The PDK used here is IHP SG13G2 with a modified .lib file: the timing, capacitance and power values were changed, while the .lef, .gds and wire RC files are unchanged. All results below are for the modified .lib, and differ from what the original PDK gives.

===== config.mk =====
export PLATFORM = ihp-sg13g2
export DESIGN_NAME = memshare_pgtbl_writer
export DESIGN_NICKNAME = d
export VERILOG_FILES = /design/src/rtl/memshare_pgtbl_writer.sv
export SDC_FILE = /design/constraint.sdc
export NUM_CORES = 1
export LEC_CHECK = 0
export BUFFER_PORTS_ARGS = -buffer_cell sg13g2_buf_2
export CORE_MARGIN = 25
export CORE_UTILIZATION = 40
export DETAILED_ROUTE_END_ITERATION = 7
export LIB_FILES = /design/modified/sg13g2_stdcell_typ_1p20V_25C.lib
export SYNTH_ARGS = -nofsm -noshare
export SYNTH_HDL_FRONTEND = slang
export SYNTH_SLANG_ARGS = --single-unit

===== constraint.sdc =====
create_clock -name sys_clk -period 2.75 [get_ports sys_clk]
set_input_delay 0.275 -clock sys_clk [delete_from_list [all_inputs] [get_ports sys_clk]]
set_output_delay 0.275 -clock sys_clk [all_outputs]
set_load 0.02 [all_outputs]

===== src/rtl/memshare_pgtbl_writer.sv =====
// Page-table writer: turns a stream of config beats into regFile writes of {isEnd, payload}
// at address {page, flag}, counting one pattern per closing beat until every flag pattern is loaded.
module memshare_pgtbl_writer #(
  parameter int MODE_BITWIDTH       = 2,
  parameter int SHARED_BANK_NUM     = 5,
  parameter int DATA_BITWIDTH       = 7,
  parameter int TYPE0_ADDR_BITWIDTH = MODE_BITWIDTH + SHARED_BANK_NUM
) (
  input  logic                                   sys_clk,
  input  logic                                   rstn,
  input  logic                                   load_start_i,
  input  logic                                   cfg_valid_i,
  output logic                                   cfg_ready_o,
  input  logic [SHARED_BANK_NUM-1:0]             cfg_flag_i,
  input  logic [DATA_BITWIDTH-1:0]               cfg_data_i,
  input  logic                                   cfg_last_i,
  output logic                                   we_o,
  output logic [TYPE0_ADDR_BITWIDTH-1:0]         waddr_o,
  output logic [MODE_BITWIDTH+DATA_BITWIDTH-1:0] wdata_o,
  output logic                                   done_o,
  output logic                                   err_o
);

  localparam logic [1:0] S_IDLE = 2'd0;
  localparam logic [1:0] S_LOAD = 2'd1;
  localparam logic [1:0] S_DONE = 2'd2;

  localparam logic [MODE_BITWIDTH-1:0]   PAGE_MAX = '1;
  localparam logic [SHARED_BANK_NUM:0]   PAT_FULL = {1'b1, {SHARED_BANK_NUM{1'b0}}};

  logic [1:0]                               state_q, state_d;
  logic [MODE_BITWIDTH-1:0]                 page_q, page_d;
  logic [SHARED_BANK_NUM:0]                 pat_q, pat_d;
  logic [SHARED_BANK_NUM-1:0]               flag_q, flag_d;
  logic                                     err_q, err_d;
  logic                                     we_q, we_d;
  logic [TYPE0_ADDR_BITWIDTH-1:0]           waddr_q, waddr_d;
  logic [MODE_BITWIDTH+DATA_BITWIDTH-1:0]   wdata_q, wdata_d;

  logic load_busy;
  logic accept;
  logic closing;
  logic flag_mismatch;

  // Once the last pattern is counted, intake stops while the FSM steps into DONE a cycle later.
  assign load_busy     = (state_q == S_LOAD) && (pat_q != PAT_FULL);
  assign cfg_ready_o   = load_busy && !load_start_i;
  assign accept        = cfg_valid_i && cfg_ready_o;
  assign closing       = cfg_last_i || (page_q == PAGE_MAX);
  assign flag_mismatch = (page_q != '0) && (cfg_flag_i != flag_q);

  always_comb begin
    state_d = state_q;
    page_d  = page_q;
    pat_d   = pat_q;
    flag_d  = flag_q;
    err_d   = err_q;
    we_d    = accept;
    waddr_d = waddr_q;
    wdata_d = wdata_q;
    if (load_start_i) begin
      state_d = S_LOAD;
      page_d  = '0;
      pat_d   = '0;
      flag_d  = '0;
      err_d   = 1'b0;
    end else if ((state_q == S_LOAD) && (pat_q == PAT_FULL)) begin
      state_d = S_DONE;
    end else if (accept) begin
      waddr_d = {page_q, cfg_flag_i};
      wdata_d = {{MODE_BITWIDTH{closing}}, cfg_data_i};
      if (page_q == '0) begin
        flag_d = cfg_flag_i;
      end
      // A forced close (page space exhausted without last) is a protocol error too.
      if ((closing && !cfg_last_i) || flag_mismatch) begin
        err_d = 1'b1;
      end
      if (closing) begin
        page_d = '0;
        pat_d  = pat_q + 1'b1;
      end else begin
        page_d = page_q + 1'b1;
      end
    end
  end

  always_ff @(posedge sys_clk or negedge rstn) begin
    if (!rstn) begin
      state_q <= S_IDLE;
      page_q  <= '0;
      pat_q   <= '0;
      flag_q  <= '0;
      err_q   <= 1'b0;
      we_q    <= 1'b0;
      waddr_q <= '0;
      wdata_q <= '0;
    end else begin
      state_q <= state_d;
      page_q  <= page_d;
      pat_q   <= pat_d;
      flag_q  <= flag_d;
      err_q   <= err_d;
      we_q    <= we_d;
      waddr_q <= waddr_d;
      wdata_q <= wdata_d;
    end
  end

  assign we_o    = we_q;
  assign waddr_o = waddr_q;
  assign wdata_o = wdata_q;
  assign done_o  = (state_q == S_DONE);
  assign err_o   = err_q;

endmodule

===== ihp-sg13g2_excerpts/config.mk =====
# Excerpt of ihp-sg13g2/config.mk
# A value set with ?= is a default, which the design's own settings replace.
export DONT_USE_CELLS += \
sg13g2_lgcp_1 \
sg13g2_sighold \
sg13g2_slgcp_1 \
sg13g2_dfrbp_2
export IO_PLACER_V ?= Metal2
export IO_PLACER_H ?= Metal3
export MIN_ROUTING_LAYER    ?= Metal2
export MAX_ROUTING_LAYER    ?= Metal5

===== ihp-sg13g2_excerpts/tech.lef =====
# Excerpt of ihp-sg13g2/lef/sg13g2_tech.lef
LAYER Metal2
  TYPE ROUTING ;
  DIRECTION VERTICAL ;
  PITCH 0.48 ;
  WIDTH 0.20 ;
END Metal2
LAYER Metal3
  TYPE ROUTING ;
  DIRECTION HORIZONTAL ;
  PITCH 0.42 ;
  WIDTH 0.20 ;
END Metal3
LAYER Metal4
  TYPE ROUTING ;
  DIRECTION VERTICAL ;
  PITCH 0.48 ;
  WIDTH 0.20 ;
END Metal4
LAYER Metal5
  TYPE ROUTING ;
  DIRECTION HORIZONTAL ;
  PITCH 0.42 ;
  WIDTH 0.20 ;
END Metal5
# Excerpt of ihp-sg13g2/lef/sg13g2_stdcell.lef
SITE CoreSite
  CLASS CORE ;
  SIZE 0.48 BY 3.78 ;
END CoreSite

===== ihp-sg13g2_excerpts/setRC.tcl =====
# Excerpt of ihp-sg13g2/setRC.tcl
# kohm/um and pF/um, for estimates until the routed wires are extracted.
set_layer_rc -layer Metal2 -resistance 2.53519E-03 -capacitance 1.69121E-04
set_layer_rc -layer Metal3 -resistance 1.54329E-03 -capacitance 1.82832E-04
set_layer_rc -layer Metal4 -resistance 6.31424E-04 -capacitance 1.66454E-04
set_layer_rc -layer Metal5 -resistance 6.84051E-04 -capacitance 8.57431E-05
set_wire_rc -signal -resistance 2.07259E-03 -capacitance 1.73072E-04
set_wire_rc -clock -resistance 2.48603E-03 -capacitance 1.44812E-04

===== ihp-sg13g2_excerpts/modified/cells.lib =====
/* Modified .lib (not the original IHP SG13G2 values) */
/* Excerpt of the modified library that the flow read. Cells: for some kinds of gate, the type with
   the most total area after synthesis of the first run. Some cells of the worst setup path after
   synthesis of the first run are included. Delay tables are given for some arcs of that path, cut
   to the rows and columns near its slews and loads. Where several tables fit an arc's edges, the
   slowest sets its delay; tables that set no delay on this path are left out. The other tables are
   samples, cut to their first index points. Other cells, attributes and tables are omitted. */
/* /design/modified/sg13g2_stdcell_typ_1p20V_25C.lib (modified) */
library (sg13g2_stdcell_typ_1p20V_25C) {
  delay_model : table_lookup;
  capacitive_load_unit (1,pf);
  leakage_power_unit : "1pW";
  time_unit : "1ns";
  voltage_unit : "1V";
  nom_voltage : 1.2;
  power_lut_template (POWER_7x7ds1) {
    variable_1 : input_transition_time;
    variable_2 : total_output_net_capacitance;
  }
  lu_table_template (TIMING_DELAY_7x7ds1) {
    variable_1 : input_net_transition;
    variable_2 : total_output_net_capacitance;
  }
  power_lut_template (passive_POWER_7x1ds1) {
    variable_1 : input_transition_time;
  }
  cell (sg13g2_a21o_2) {
    area : 14.5152;
    pin (X) {
      direction : "output";
      function : "((A1*A2)+B1)";
      timing () {
        related_pin : "B1";
        timing_sense : positive_unate;
        timing_type : combinational;
        when : "(A1 * !A2)";
        cell_fall (TIMING_DELAY_7x7ds1) {
          index_1 ("0.0186, 0.0966, 0.174");
          index_2 ("0.001, 0.0468, 0.078");
          values ( \
            "0.21065, 0.351235, 0.41953", \
            "0.272893, 0.414079, 0.482799", \
            "0.324304, 0.467624, 0.536496" \
          );
        }
      }
    }
    pin (A1) {
      direction : "input";
      capacitance : 0.00208709;
    }
    pin (A2) {
      direction : "input";
      capacitance : 0.00208251;
    }
    pin (B1) {
      direction : "input";
      capacitance : 0.00197894;
    }
  }
  cell (sg13g2_a21oi_1) {
    area : 9.072;
    cell_leakage_power : 87.0025;
    pin (Y) {
      direction : "output";
      function : "!((A1*A2)+B1)";
    }
    pin (A1) {
      direction : "input";
      capacitance : 0.00217002;
    }
    pin (A2) {
      direction : "input";
      capacitance : 0.00219563;
    }
    pin (B1) {
      direction : "input";
      capacitance : 0.00207237;
    }
  }
  cell (sg13g2_and2_1) {
    area : 9.072;
    cell_leakage_power : 119.721;
    pin (X) {
      direction : "output";
      function : "(A*B)";
      timing () {
        related_pin : "A";
        timing_sense : positive_unate;
        timing_type : combinational;
        cell_rise (TIMING_DELAY_7x7ds1) {
          index_1 ("0.0186, 0.0966, 0.174");
          index_2 ("0.001, 0.0234, 0.039");
          values ( \
            "0.108728, 0.221534, 0.293207", \
            "0.161519, 0.275922, 0.34747", \
            "0.196162, 0.31192, 0.383839" \
          );
        }
      }
    }
    pin (A) {
      direction : "input";
      capacitance : 0.00190692;
    }
    pin (B) {
      direction : "input";
      capacitance : 0.00190209;
    }
  }
  cell (sg13g2_buf_16) {
    area : 45.36;
    pin (X) {
      direction : "output";
      function : "A";
      timing () {
        related_pin : "A";
        timing_sense : positive_unate;
        timing_type : combinational;
        cell_rise (TIMING_DELAY_7x7ds1) {
          index_1 ("0.0186, 0.0966");
          index_2 ("0.001, 0.3744, 0.624");
          values ( \
            "0.095708, 0.222201, 0.297545", \
            "0.160073, 0.288607, 0.363792" \
          );
        }
      }
    }
    pin (A) {
      direction : "input";
      capacitance : 0.0134694;
    }
  }
  cell (sg13g2_buf_8) {
    area : 23.5872;
    cell_leakage_power : 561.079;
    pin (X) {
      direction : "output";
      function : "A";
      timing () {
        related_pin : "A";
        timing_sense : positive_unate;
        timing_type : combinational;
        cell_rise (TIMING_DELAY_7x7ds1) {
          index_1 ("0.0186, 0.0966, 0.174");
          index_2 ("0.001, 0.1872, 0.312");
          values ( \
            "0.0955384, 0.220096, 0.295108", \
            "0.16019, 0.286758, 0.361516", \
            "0.202252, 0.332178, 0.406775" \
          );
        }
      }
    }
    pin (A) {
      direction : "input";
      capacitance : 0.00676697;
    }
  }
  cell (sg13g2_dfrbpq_1) {
    area : 48.9888;
    cell_leakage_power : 454.359;
    pin (Q) {
      direction : "output";
      function : "IQ";
      timing () {
        related_pin : "CLK";
        timing_sense : non_unate;
        timing_type : rising_edge;
        cell_rise (TIMING_DELAY_7x7ds1) {
          index_1 ("0.0186, 0.0966, 0.174");
          index_2 ("0.001, 0.0234");
          values ( \
            "0.17038, 0.241496", \
            "0.211332, 0.283075", \
            "0.239312, 0.310923" \
          );
        }
      }
    }
    pin (CLK) {
      direction : "input";
      capacitance : 0.00254811;
      internal_power () {
        rise_power (passive_POWER_7x1ds1) {
          index_1 ("0.0186, 0.0966, 0.174");
          values ( \
            "0.00972118, 0.00938124, 0.00940447" \
          );
        }
      }
    }
    pin (D) {
      direction : "input";
      capacitance : 0.00130605;
    }
    pin (RESET_B) {
      direction : "input";
      capacitance : 0.00467973;
    }
    ff (IQ,IQN) {
      clear : "RESET_B'";
      clocked_on : "CLK";
      next_state : "D";
    }
  }
  cell (sg13g2_inv_1) {
    area : 5.4432;
    cell_leakage_power : 81.2741;
    pin (Y) {
      direction : "output";
      function : "!(A)";
      timing () {
        related_pin : "A";
        timing_sense : negative_unate;
        timing_type : combinational;
        cell_rise (TIMING_DELAY_7x7ds1) {
          index_1 ("0.0186, 0.0966, 0.174");
          index_2 ("0.001, 0.0234, 0.039");
          values ( \
            "0.0211816, 0.0874438, 0.131981", \
            "0.0410284, 0.1312, 0.177512", \
            "0.0509431, 0.165861, 0.217574" \
          );
        }
      }
    }
    pin (A) {
      direction : "input";
      capacitance : 0.00266673;
    }
  }
  cell (sg13g2_mux2_1) {
    area : 18.144;
    cell_leakage_power : 261.119;
    pin (X) {
      direction : "output";
      function : "(!S*A0)+(S*A1)";
      timing () {
        related_pin : "S";
        timing_sense : negative_unate;
        timing_type : combinational;
        when : "(A0 * !A1)";
        cell_fall (TIMING_DELAY_7x7ds1) {
          index_1 ("0.0186, 0.0966");
          index_2 ("0.001, 0.0234");
          values ( \
            "0.146923, 0.216965", \
            "0.182312, 0.252277" \
          );
        }
      }
      internal_power () {
        related_pin : "S";
        rise_power (POWER_7x7ds1) {
          index_1 ("0.0186, 0.0966, 0.174");
          index_2 ("0.001, 0.0234");
          values ( \
            "0.00662604, 0.00690388", \
            "0.00655936, 0.00682311", \
            "0.00653659, 0.00674865" \
          );
        }
      }
    }
    pin (A0) {
      direction : "input";
      capacitance : 0.00239127;
    }
    pin (A1) {
      direction : "input";
      capacitance : 0.00248076;
    }
    pin (S) {
      direction : "input";
      capacitance : 0.00434327;
    }
  }
  cell (sg13g2_nand3_1) {
    area : 9.072;
    cell_leakage_power : 116.828;
    pin (Y) {
      direction : "output";
      function : "!(A*B*C)";
    }
    pin (A) {
      direction : "input";
      capacitance : 0.00299496;
    }
    pin (B) {
      direction : "input";
      capacitance : 0.00312987;
    }
    pin (C) {
      direction : "input";
      capacitance : 0.00309834;
    }
  }
  cell (sg13g2_nand3b_1) {
    area : 12.7008;
    pin (Y) {
      direction : "output";
      function : "!(!A_N*B*C)";
      timing () {
        related_pin : "B";
        timing_sense : negative_unate;
        timing_type : combinational;
        cell_fall (TIMING_DELAY_7x7ds1) {
          index_1 ("0.0186, 0.0966");
          index_2 ("0.001, 0.0234");
          values ( \
            "0.0629793, 0.21551", \
            "0.0907512, 0.253052" \
          );
        }
      }
    }
    pin (A_N) {
      direction : "input";
      capacitance : 0.00231146;
    }
    pin (B) {
      direction : "input";
      capacitance : 0.00309201;
    }
    pin (C) {
      direction : "input";
      capacitance : 0.00310943;
    }
  }
  cell (sg13g2_nor2_1) {
    area : 7.2576;
    cell_leakage_power : 89.5574;
    pin (Y) {
      direction : "output";
      function : "!(A+B)";
    }
    pin (A) {
      direction : "input";
      capacitance : 0.00215888;
    }
    pin (B) {
      direction : "input";
      capacitance : 0.00207253;
    }
  }
  cell (sg13g2_nor2_2) {
    area : 10.8864;
    pin (Y) {
      direction : "output";
      function : "!(A+B)";
      timing () {
        related_pin : "B";
        timing_sense : negative_unate;
        timing_type : combinational;
        cell_rise (TIMING_DELAY_7x7ds1) {
          index_1 ("0.0186, 0.0966");
          index_2 ("0.001, 0.0234");
          values ( \
            "0.0350988, 0.112228", \
            "0.0582909, 0.150563" \
          );
        }
      }
    }
    pin (A) {
      direction : "input";
      capacitance : 0.00412036;
    }
    pin (B) {
      direction : "input";
      capacitance : 0.00397907;
    }
  }
  cell (sg13g2_o21ai_1) {
    area : 9.072;
    cell_leakage_power : 187.427;
    pin (Y) {
      direction : "output";
      function : "!((A1+A2)*B1)";
      timing () {
        related_pin : "A1";
        timing_sense : negative_unate;
        timing_type : combinational;
        cell_rise (TIMING_DELAY_7x7ds1) {
          index_1 ("0.0186, 0.0966");
          index_2 ("0.001, 0.0234");
          values ( \
            "0.114299, 0.382402", \
            "0.163046, 0.437815" \
          );
        }
      }
    }
    pin (A1) {
      direction : "input";
      capacitance : 0.00310183;
    }
    pin (A2) {
      direction : "input";
      capacitance : 0.00307335;
    }
    pin (B1) {
      direction : "input";
      capacitance : 0.00295286;
    }
  }
  cell (sg13g2_or3_1) {
    area : 12.7008;
    cell_leakage_power : 141.431;
    pin (X) {
      direction : "output";
      function : "(A+B+C)";
      timing () {
        related_pin : "A";
        timing_sense : positive_unate;
        timing_type : combinational;
        cell_rise (TIMING_DELAY_7x7ds1) {
          index_1 ("0.0186, 0.0966, 0.174");
          index_2 ("0.001, 0.0234, 0.039");
          values ( \
            "0.0813411, 0.166568, 0.221643", \
            "0.132857, 0.218581, 0.273605", \
            "0.167881, 0.254981, 0.309957" \
          );
        }
      }
    }
    pin (A) {
      direction : "input";
      capacitance : 0.00186785;
    }
    pin (B) {
      direction : "input";
      capacitance : 0.00181989;
    }
    pin (C) {
      direction : "input";
      capacitance : 0.00173022;
    }
  }
  cell (sg13g2_xnor2_1) {
    area : 14.5152;
    cell_leakage_power : 149.971;
    pin (Y) {
      direction : "output";
      function : "!(A^B)";
      timing () {
        related_pin : "A";
        timing_sense : non_unate;
        timing_type : combinational;
        cell_rise (TIMING_DELAY_7x7ds1) {
          index_1 ("0.0186, 0.0966, 0.174");
          index_2 ("0.001, 0.0234, 0.039");
          values ( \
            "0.08377, 0.287079, 0.425574", \
            "0.126184, 0.336618, 0.475674", \
            "0.152533, 0.379405, 0.519662" \
          );
        }
      }
      internal_power () {
        related_pin : "B";
        rise_power (POWER_7x7ds1) {
          index_1 ("0.0186, 0.0966, 0.174");
          index_2 ("0.001, 0.0234, 0.039");
          values ( \
            "0.00676146, 0.00673336, 0.00657996", \
            "0.00647485, 0.00660885, 0.00657629", \
            "0.00647959, 0.0066207, 0.00657396" \
          );
        }
      }
    }
    pin (A) {
      direction : "input";
      capacitance : 0.00483474;
    }
    pin (B) {
      direction : "input";
      capacitance : 0.00437595;
    }
  }
}

The following results are with the modified .lib, not the original.
=== Cells and area after synthesis of the first run, for the excerpt's cell types ===
{| class="wikitable"
|+ Cells by type
! cell type !! number !! area (um2)
|-
| dfrbpq_1 || 32 || 1,567.6
|-
| mux2_1 || 16 || 290.3
|-
| xnor2_1 || 8 || 116.1
|-
| a21oi_1 || 11 || 99.8
|-
| nand3_1 || 10 || 90.7
|-
| o21ai_1 || 9 || 81.6
|-
| buf_8 || 3 || 70.8
|-
| nor2_1 || 8 || 58.1
|-
| buf_16 || 1 || 45.4
|-
| inv_1 || 5 || 27.2
|-
| or3_1 || 2 || 25.4
|-
| a21o_2 || 1 || 14.5
|-
| nand3b_1 || 1 || 12.7
|-
| nor2_2 || 1 || 10.9
|-
| and2_1 || 1 || 9.1
|-
| other types (12) || 25 || 266.7
|-
| total || 134 || 2,786.9
|}

=== Worst setup path after synthesis of the first run, arc by arc ===
OpenSTA, ideal clock, no wires.

* Path kind: input to register
* Input arrival: 0.2750 ns

{| class="wikitable"
|+ Arcs
! cell type !! arc !! edges !! slew at the input (ns) !! load capacitance (pF) !! arc delay (ns)
|-
| nand3b_1 || B to Y || rise to fall || 0.0000 || 0.0123 || 0.1321
|-
| a21o_2 || B1 to X || fall to fall || 0.1438 || 0.0122 || 0.3390
|-
| nor2_2 || B to Y || fall to rise || 0.0843 || 0.0069 || 0.0782
|-
| buf_8 || A to X || rise to rise || 0.0652 || 0.0378 || 0.1590
|-
| buf_16 || A to X || rise to rise || 0.0583 || 0.0407 || 0.1420
|-
| mux2_1 || S to X || rise to fall || 0.0442 || 0.0013 || 0.1595
|}

* Data arrival time: 1.2848 ns
* Data required time: 2.6163 ns
* Setup slack: 1.3314 ns

The following results are with the modified .lib, not the original.
==> results.cfg, run 1 <==
[place]
dp_hpwl_mm = 3.93
gp_congestion = 0.492
io_buffers = 36

[synth]
synthFlopType = dfrbpq_1
netlist_top_cells_count = dfrbpq_1 (32), mux2_1 (16), a21oi_1 (11)
synthesis.area_um2 = 2790
ys_ff_latch = 32
synth_top_cell_area_share_pct = 56.3
synth_warnings = 1
synth.most_common_cell = dfrbpq_1
synth_area_leaders = dfrbpq_1 (56%), mux2_1 (10%), xnor2_1 (4.2%), a21oi_1 (3.6%), nand3_1 (3.3%)
ys_types = 27
syn_nets = 151
synthCells = 134
synth_seq_area_share_pct = 56.3
syn_area_per_cell_um2 = 20.8
synth_top_area_cell = dfrbpq_1

[clock_tree]
cts_setup_buffers = 0
htree_levels = 3
cts_tree = built
clk_pin_slew_worst_paths_ns = 0.07
cts_buffers = 9
clock_sinks = 32
clock_latency_ns = 0.40
ctsResizeCount = 0
clockBufferDepth = 2
cts_hold_buf = 0
ctsRootBufferMaster = buf_4

[power]
p_leak_nw = 332
combPwrFrac_pct = 10.9
fin_total_pwr_w = 0.000865
swShare_pct = 19.5
vdd_drop_max_mv = 1.54
internal_power_w = 0.000696
seq_power_share_pct = 69.0
clkPwrFrac_pct = 20.1
p_per_area_nw_per_um2 = 274
power.switching_w = 0.000168

[worst_setup_path]
setup.worst_path.end_class = flop
critPathLaunchType = flop
worstSetupPathType = flop to flop
rr_startpoint = state_q[0]
arrival_ns = 2.07
crit_start = state_q[0]
reg2reg_slack_ns = 0.96
path_max_fanout = 8
crit_required_ns = 3.03

[sta]
rsz0062_at_grt = false
whs_ns = 0.111
finClkSkew_ns = 0.0102
drv_slew = 0
setup_viol = 0
drv_fanout = 0
hold_violations = 0
fmax_mhz = 559
min_period_over_period_pct = 65.1
tns_ns = 0
fin_crit_ns = 1.79
relSlewSlack_pct = 86.2
tightest_slew_ns = 0.346

[worst_hold_path]
min_from = cfg_data_i[0]
min_path_type = input port to flop

[status]
outcome = finished, final reports clean

[grt]
grt_max_degree = 9
antenna_found_initial = 0
overflow = 0
grt_pass1_vias = 1205
grt_pass1_wl_mm = 7.99
grt_util_all_layers_pct = 4.30

[drt]
antenna_left = 0
dr.pass1.iters = 4
wl_per_cell_um = 27.7
vias = 1103
drtIter0Drc = 51
drt-vias-per-instance = 6.09
wl_mm = 5.02
route.detailed.drc = 0

[final_layout]
drive_gt1_share_pct = 28.7
synthToLayoutAreaGrowth_pct = 13.2
nNetsFinal = 200
antenna_cells = 0
fillCellCount = 387
utilization_pct = 48.1

[floorplan]
fp.dieW_um = 133
die_y_um = 133
ios = 37
fp.dieArea_um2 = 17800
start_util_pct = 42.5
rows = 21
tap_cells = 0
core-area_um2 = 6550

[run]
drv_cap = 0
path summary, 6_finish.rpt:
check / to / cells past startpoint
worst max-delay path: waddr_o[4] / 5
worst min-delay path: wdata_o[0] / 2
worst max register to register: waddr_o[4] / 5
worst min register to register: wdata_o[1] / 1
max in group asynchronous: waddr_o[5] / 3
min in group asynchronous: waddr_o[4] / 1
per-layer routing:
layer,share of wire [%],vias to the layer above,GRT usage (%),wire [um]
Metal1,-,587,-,-
Metal2,54,493,10.9,2710
Metal3,45,23,6.72,2240
Metal4,1.4,0,0,70
Metal5,0,-,0,0
sequential cells by signal, summed over array words and instances (netlist names):
| register | flops |
|---|---|
| err_o | 1 |
| flag_q | 5 |
| page_q | 2 |
| pat_q | 6 |
| state_q | 2 |
| waddr_o | 7 |
| wdata_o | 8 |
| we_o | 1 |
stage by stage:
stage / cells / area, um^2 / setup slack (ns)
floorplan: 134 / 2790 / 1.33
detailed placement: 172 / 3020 / 0.854
global route: 181 / 3160 / 0.782
global placement: 172 / 3020 / 0.941
CTS: 181 / 3160 / 0.957
finish: 181 / 3160 / 0.960
power groups by stage:
stage / Sequential (W) / Combinational, W / Clock, W
final: 0.000597 / 0.0000943 / 0.000173
after detailed placement: 0.000607 / 0.0000963 / 0
after floorplan: 0.000622 / 0.0000417 / 0
after CTS: 0.000597 / 0.0000973 / 0.000183
after global placement: 0.000606 / 0.0000948 / 0
after global routing: 0.000599 / 0.000107 / 0.000204
critical path, stage by stage (launching register included):
cell	delay, ns
dfrbpq_1	0.25
nand3b_1	0.20
a21o_2	0.42
nor2_2	0.18
buf_1	0.37
mux2_1	0.24
cell type report:
| cell class | count | area, um^2 | share of cell area [%] |
|---|---|---|---|
| inverters | 5 | 27.2 | 0.863 |
| repair buffers | 46 | 399 | 12.7 |
| multi-input cells | 89 | 1030 | 32.7 |
| clock buffers | 9 | 131 | 4.14 |
| flip-flops and latches | 32 | 1570 | 49.7 |
cell families after synthesis:
group,count (synthesis),share of synthesized area (%)
mux,16,10.4
buf+inv,13,6.77
xor+xnor,8,4.17
simple gates,41,13.8
compound gates,24,8.59
flops,32,56.3
placed cells by master, fill, tap and decap left out:
cell type and instances:
nor4_2 1, nor2b_1 4, buf_2 36, a21oi_1 11, a21o_2 1, nor2_2 1
or2_1 1, o21ai_1 9, nand3b_1 1, or3_1 2, a21oi_2 3, dfrbpq_1 32
nand3_1 10, nor2_1 8, or4_2 1, and2_1 1, nor4_1 3, nand2b_1 1
inv_1 5, nor3_1 1, mux2_1 16, xnor2_1 8, buf_1 10, nand2_1 6
buf_4 9
Note: power is estimated with default switching activity, not from simulation.
==> inputs of run 2 (changes only) <==
==> constraint.sdc (replaced) <==
create_clock -name sys_clk -period 1.85 [get_ports sys_clk]
set_input_delay 0.185 -clock sys_clk [delete_from_list [all_inputs] [get_ports sys_clk]]
set_output_delay 0.185 -clock sys_clk [all_outputs]
set_load 0.02 [all_outputs]
The following results are with the modified .lib, not the original.
==> results.cfg, run 2 (synthesized netlist as in run 1, its figures left out) <==
[clock_tree]
cts_buffers = 9
clk_pin_slew_worst_paths_ns = 0.07
cts_tree = built
clockBufferDepth = 2
ctsResizeCount = 0
cts_setup_buffers = 0
clock_sinks = 32
ctsRootBufferMaster = buf_4
htree_levels = 3
clock_latency_ns = 0.38
cts_hold_buf = 0

[run]
drv_cap = 0

[place]
gp_congestion = 0.498
io_buffers = 36
dp_hpwl_mm = 4.01
place_ws_ns = 0.201

[sta]
tns_ns = 0
min_period_over_period_pct = 92.3
whs_ns = 0.0404
rsz0062_at_grt = false
drv_slew = 0
finClkSkew_ns = 0.00729
tightest_slew_ns = 0.374
fin_crit_ns = 1.71
relSlewSlack_pct = 85.1
hold_violations = 0
fmax_mhz = 586
drv_fanout = 0
setup_viol = 0
worst_slack_ns = 0.142

[worst_setup_path]
crit_required_ns = 2.08
max_stage_delay_ns = 0.36
arrival_ns = 1.94
setup.worst_path.end_class = flop
reg2regPathDepth = 5
r2r-end = flag_q[3]
crit_chain = nor4_2 -> a21o_2 -> buf_1 -> o21ai_1 -> a21oi_1
path_max_fanout = 8
critPathSlowestCell = a21o_2
worstSetupPathType = flop to flop
critPathLaunchType = flop
rr_startpoint = pat_q[0]
reg2reg_slack_ns = 0.14

[status]
outcome = finished, final reports clean

[floorplan]
die_y_um = 133
fp.dieW_um = 133
tap_cells = 0
ios = 37
rows = 21
fp.dieArea_um2 = 17800
start_util_pct = 42.5
core-area_um2 = 6550

[final_layout]
layout_commonest_cell = buf_2
nNetsFinal = 202
synthToLayoutAreaGrowth_pct = 13.9
drive_gt1_share_pct = 29.5
antenna_cells = 0
largest_reg_flops = 8
final_cell_mix = buf_2 (38), dfrbpq_1 (32), mux2_1 (16)

[drt]
drtIter0Drc = 42
route.detailed.drc = 0
wl_per_cell_um = 27.6
dr.pass1.iters = 4
drt-vias-per-instance = 6.00
vias = 1098
wl_mm = 5.05
antenna_left = 0

[power]
p_per_area_nw_per_um2 = 404
fin_total_pwr_w = 0.00128
p_leak_nw = 334
vdd_drop_max_mv = 2.28

[grt]
grt_max_degree = 9
grt_pass1_vias = 1142
grt_pass1_wl_mm = 7.91
antenna_found_initial = 0
overflow = 0
grt_util_all_layers_pct = 4.17

[worst_hold_path]
min_path_type = input port to flop
min_from = cfg_data_i[0]
min_to = wdata_o[0]
holdPathStages = 2
[run 2: changes by cell type in the layout (fill, tap and decap cells not counted)]
cell / before / now
buf_2: 36 / 38
[run 2: per-stage QoR]
step	area [um^2]	cells	utilization (%)
3_3_place_gp	3040	174	46.4
2_1_floorplan	2790	134	-
6_report	3170	183	48.4
5_1_grt	3170	183	48.4
3_5_place_dp	3040	174	46.4
4_1_cts	3170	183	48.4
[run 2: metal layers]
metal   up-vias  wire (um)  global-route usage (%)
Metal5        -          0                       0
Metal4        0         82                       0
Metal3        8       2210                    6.70
Metal2      501       2750                    10.4
Metal1      589          -                       -
[run 2: area by class of cell]
class                      count  area (um^2)
inverter                       5         27.2
clock buffer                   9          131
sequential                    32         1570
timing repair buffer          48          417
fill                         381         3380
multi-input combinational     89         1030
[run 2: worst max-delay path: cells and delay by family (launching register included)]
kind	cells	cell delay (ns)
AO/OA/AOI/OAI	3	0.76
AND/OR/NAND/NOR	1	0.25
flip-flops	1	0.24
buffers and inverters	1	0.31
[run 2: how the worst max path moves through the flow]
stage,to,from,cells past startpoint,slack [ns]
6_report,flag_q[3],pat_q[0],5,0.14
3_5_place_dp,flag_q[3],pat_q[0],5,0.20
3_3_place_gp,page_q[1],cfg_valid_i,6,0.29
2_1_floorplan,waddr_o[2],state_q[0],6,0.47
4_1_cts,flag_q[3],pat_q[0],5,0.18
5_1_grt,flag_q[3],pat_q[0],5,0.02
[run 2: where the power goes]
group	internal [W]	total [W]	switching [W]
registers	0.000869	0.000887	0.0000177
clock network	0.000113	0.000254	0.000141
logic	0.0000535	0.000142	0.0000885
==> inputs of run 3 (changes only) <==
--- a/config.mk
+++ b/config.mk
@@ -10,6 +10,7 @@
 export CORE_UTILIZATION = 40
 export DETAILED_ROUTE_END_ITERATION = 7
 export LIB_FILES = /design/modified/sg13g2_stdcell_typ_1p20V_25C.lib
+export PLACE_DENSITY_LB_ADDON = 0.1
 export SYNTH_ARGS = -nofsm -noshare
 export SYNTH_HDL_FRONTEND = slang
 export SYNTH_SLANG_ARGS = --single-unit
The following results are with the modified .lib, not the original.
==> results.cfg, run 3 (synthesized netlist as in run 1, its figures left out) <==
[status]
outcome = finished, final reports clean

[sta]
drv_slew = 0
setup_viol = 0
hold_violations = 0
fmax_mhz = 604
drv_fanout = 0
fin_crit_ns = 1.65
rsz0062_at_grt = false
finClkSkew_ns = 0.00917
min_period_over_period_pct = 89.5
tns_ns = 0
relSlewSlack_pct = 84.3
tightest_slew_ns = 0.394

[final_layout]
final_cell_mix = buf_2 (38), dfrbpq_1 (32), mux2_1 (16)
synthToLayoutAreaGrowth_pct = 15.0
largest_reg_flops = 8
fillCellCount = 382
seq_area_um2 = 1570
final_cells = 185
drive_gt1_share_pct = 29.2
antenna_cells = 0
nNetsFinal = 204
layout_commonest_cell = buf_2
multiInputGateArea_um2 = 1030

[drt]
dr.pass1.iters = 4
drtIter0Drc = 22
wl_per_cell_um = 27.3
route.detailed.drc = 0
antenna_left = 0
wl_mm = 5.06
drt-vias-per-instance = 5.92
vias = 1095

[power]
clkPwrFrac_pct = 19.7
seq_power_share_pct = 69.2
vdd_drop_max_mv = 5.53
p_leak_nw = 330
internal_power_w = 0.00104
power.switching_w = 0.000245
p_per_area_nw_per_um2 = 400
swShare_pct = 19.1
combPwrFrac_pct = 11.1

[clock_tree]
clockBufferDepth = 2
cts_hold_buf = 0
ctsRootBufferMaster = buf_4
clock_sinks = 32
clk_pin_slew_worst_paths_ns = 0.07
cts_tree = built
cts_buffers = 9
ctsResizeCount = 0
clock_latency_ns = 0.39
htree_levels = 3
cts_setup_buffers = 0

[worst_setup_path]
arrival_ns = 1.89
worstSetupPathType = flop to flop
path_max_fanout = 7
rr_startpoint = pat_q[1]
reg2reg_slack_ns = 0.20
critPathLaunchType = flop
reg2regPathDepth = 5
setup.worst_path.end_class = flop
crit_required_ns = 2.09
crit_start = pat_q[1]

[worst_hold_path]
min_path_type = input port to flop
min_from = cfg_data_i[4]
holdPathStages = 2

[grt]
overflow = 0
grt_util_all_layers_pct = 4.21
grt_max_degree = 9
grt_pass1_wl_mm = 8.06
grt_pass1_vias = 1232
antenna_found_initial = 0

[floorplan]
fp.dieArea_um2 = 17800
rows = 21
fp.dieW_um = 133
ios = 37
core-area_um2 = 6550
start_util_pct = 42.5
tap_cells = 0
die_y_um = 133

[place]
gp_congestion = 0.515
dp_hpwl_mm = 3.98
dp_cells = 174
io_buffers = 36

[run]
drv_cap = 0
[run 3: path summary, 6_finish.rpt]
check	endpoint
setup / recovery	flag_q[3]
hold reg to reg	waddr_o[5]
setup reg to reg	flag_q[3]
hold / removal	wdata_o[4]
max in group asynchronous	waddr_o[3]
min in group asynchronous	waddr_o[4]
[run 3: metrics by stage]
step                cell area (um^2)  utilization, %  worst slack (ns)  total power [W]  hold WS (ns)
global placement                3040            46.4             0.287          0.00104         0.329
finish                          3210            48.9             0.195          0.00128        0.0339
floorplan                       2790               -             0.474         0.000987         0.291
detailed placement              3040            46.4             0.232          0.00105         0.331
CTS                             3170            48.4             0.200          0.00130        0.0135
global route                    3210            48.9           0.00761          0.00134       0.00465
[run 3: per-layer routing]
metal,wire [um],track usage [%]
Metal2,2600,9.54
Metal3,2440,7.50
Metal4,18,0
Metal5,0,0
[run 3: critical path, cell delays in order, from the launching register on]
cell	delay [ns]
dfrbpq_1	0.24
nor4_2	0.25
a21o_2	0.38
buf_1	0.28
o21ai_1	0.17
a21oi_1	0.17
[run 3: area by class of cell]
cell class,count,area share [%]
Inverter,5,0.849
Sequential cell,32,48.9
Timing Repair Buffer,50,14.0
Clock buffer,9,4.07
Multi-Input combinational cell,89,32.1
[run 3: power by group through the flow]
stage | combinational, W | clock, W | sequential (W)
2_1_floorplan | 0.0000620 | 0 | 0.000925
3_3_place_gp | 0.000144 | 0 | 0.000899
3_5_place_dp | 0.000145 | 0 | 0.000901
4_1_cts | 0.000146 | 0.000264 | 0.000887
5_1_grt | 0.000162 | 0.000286 | 0.000890
6_report | 0.000143 | 0.000252 | 0.000887
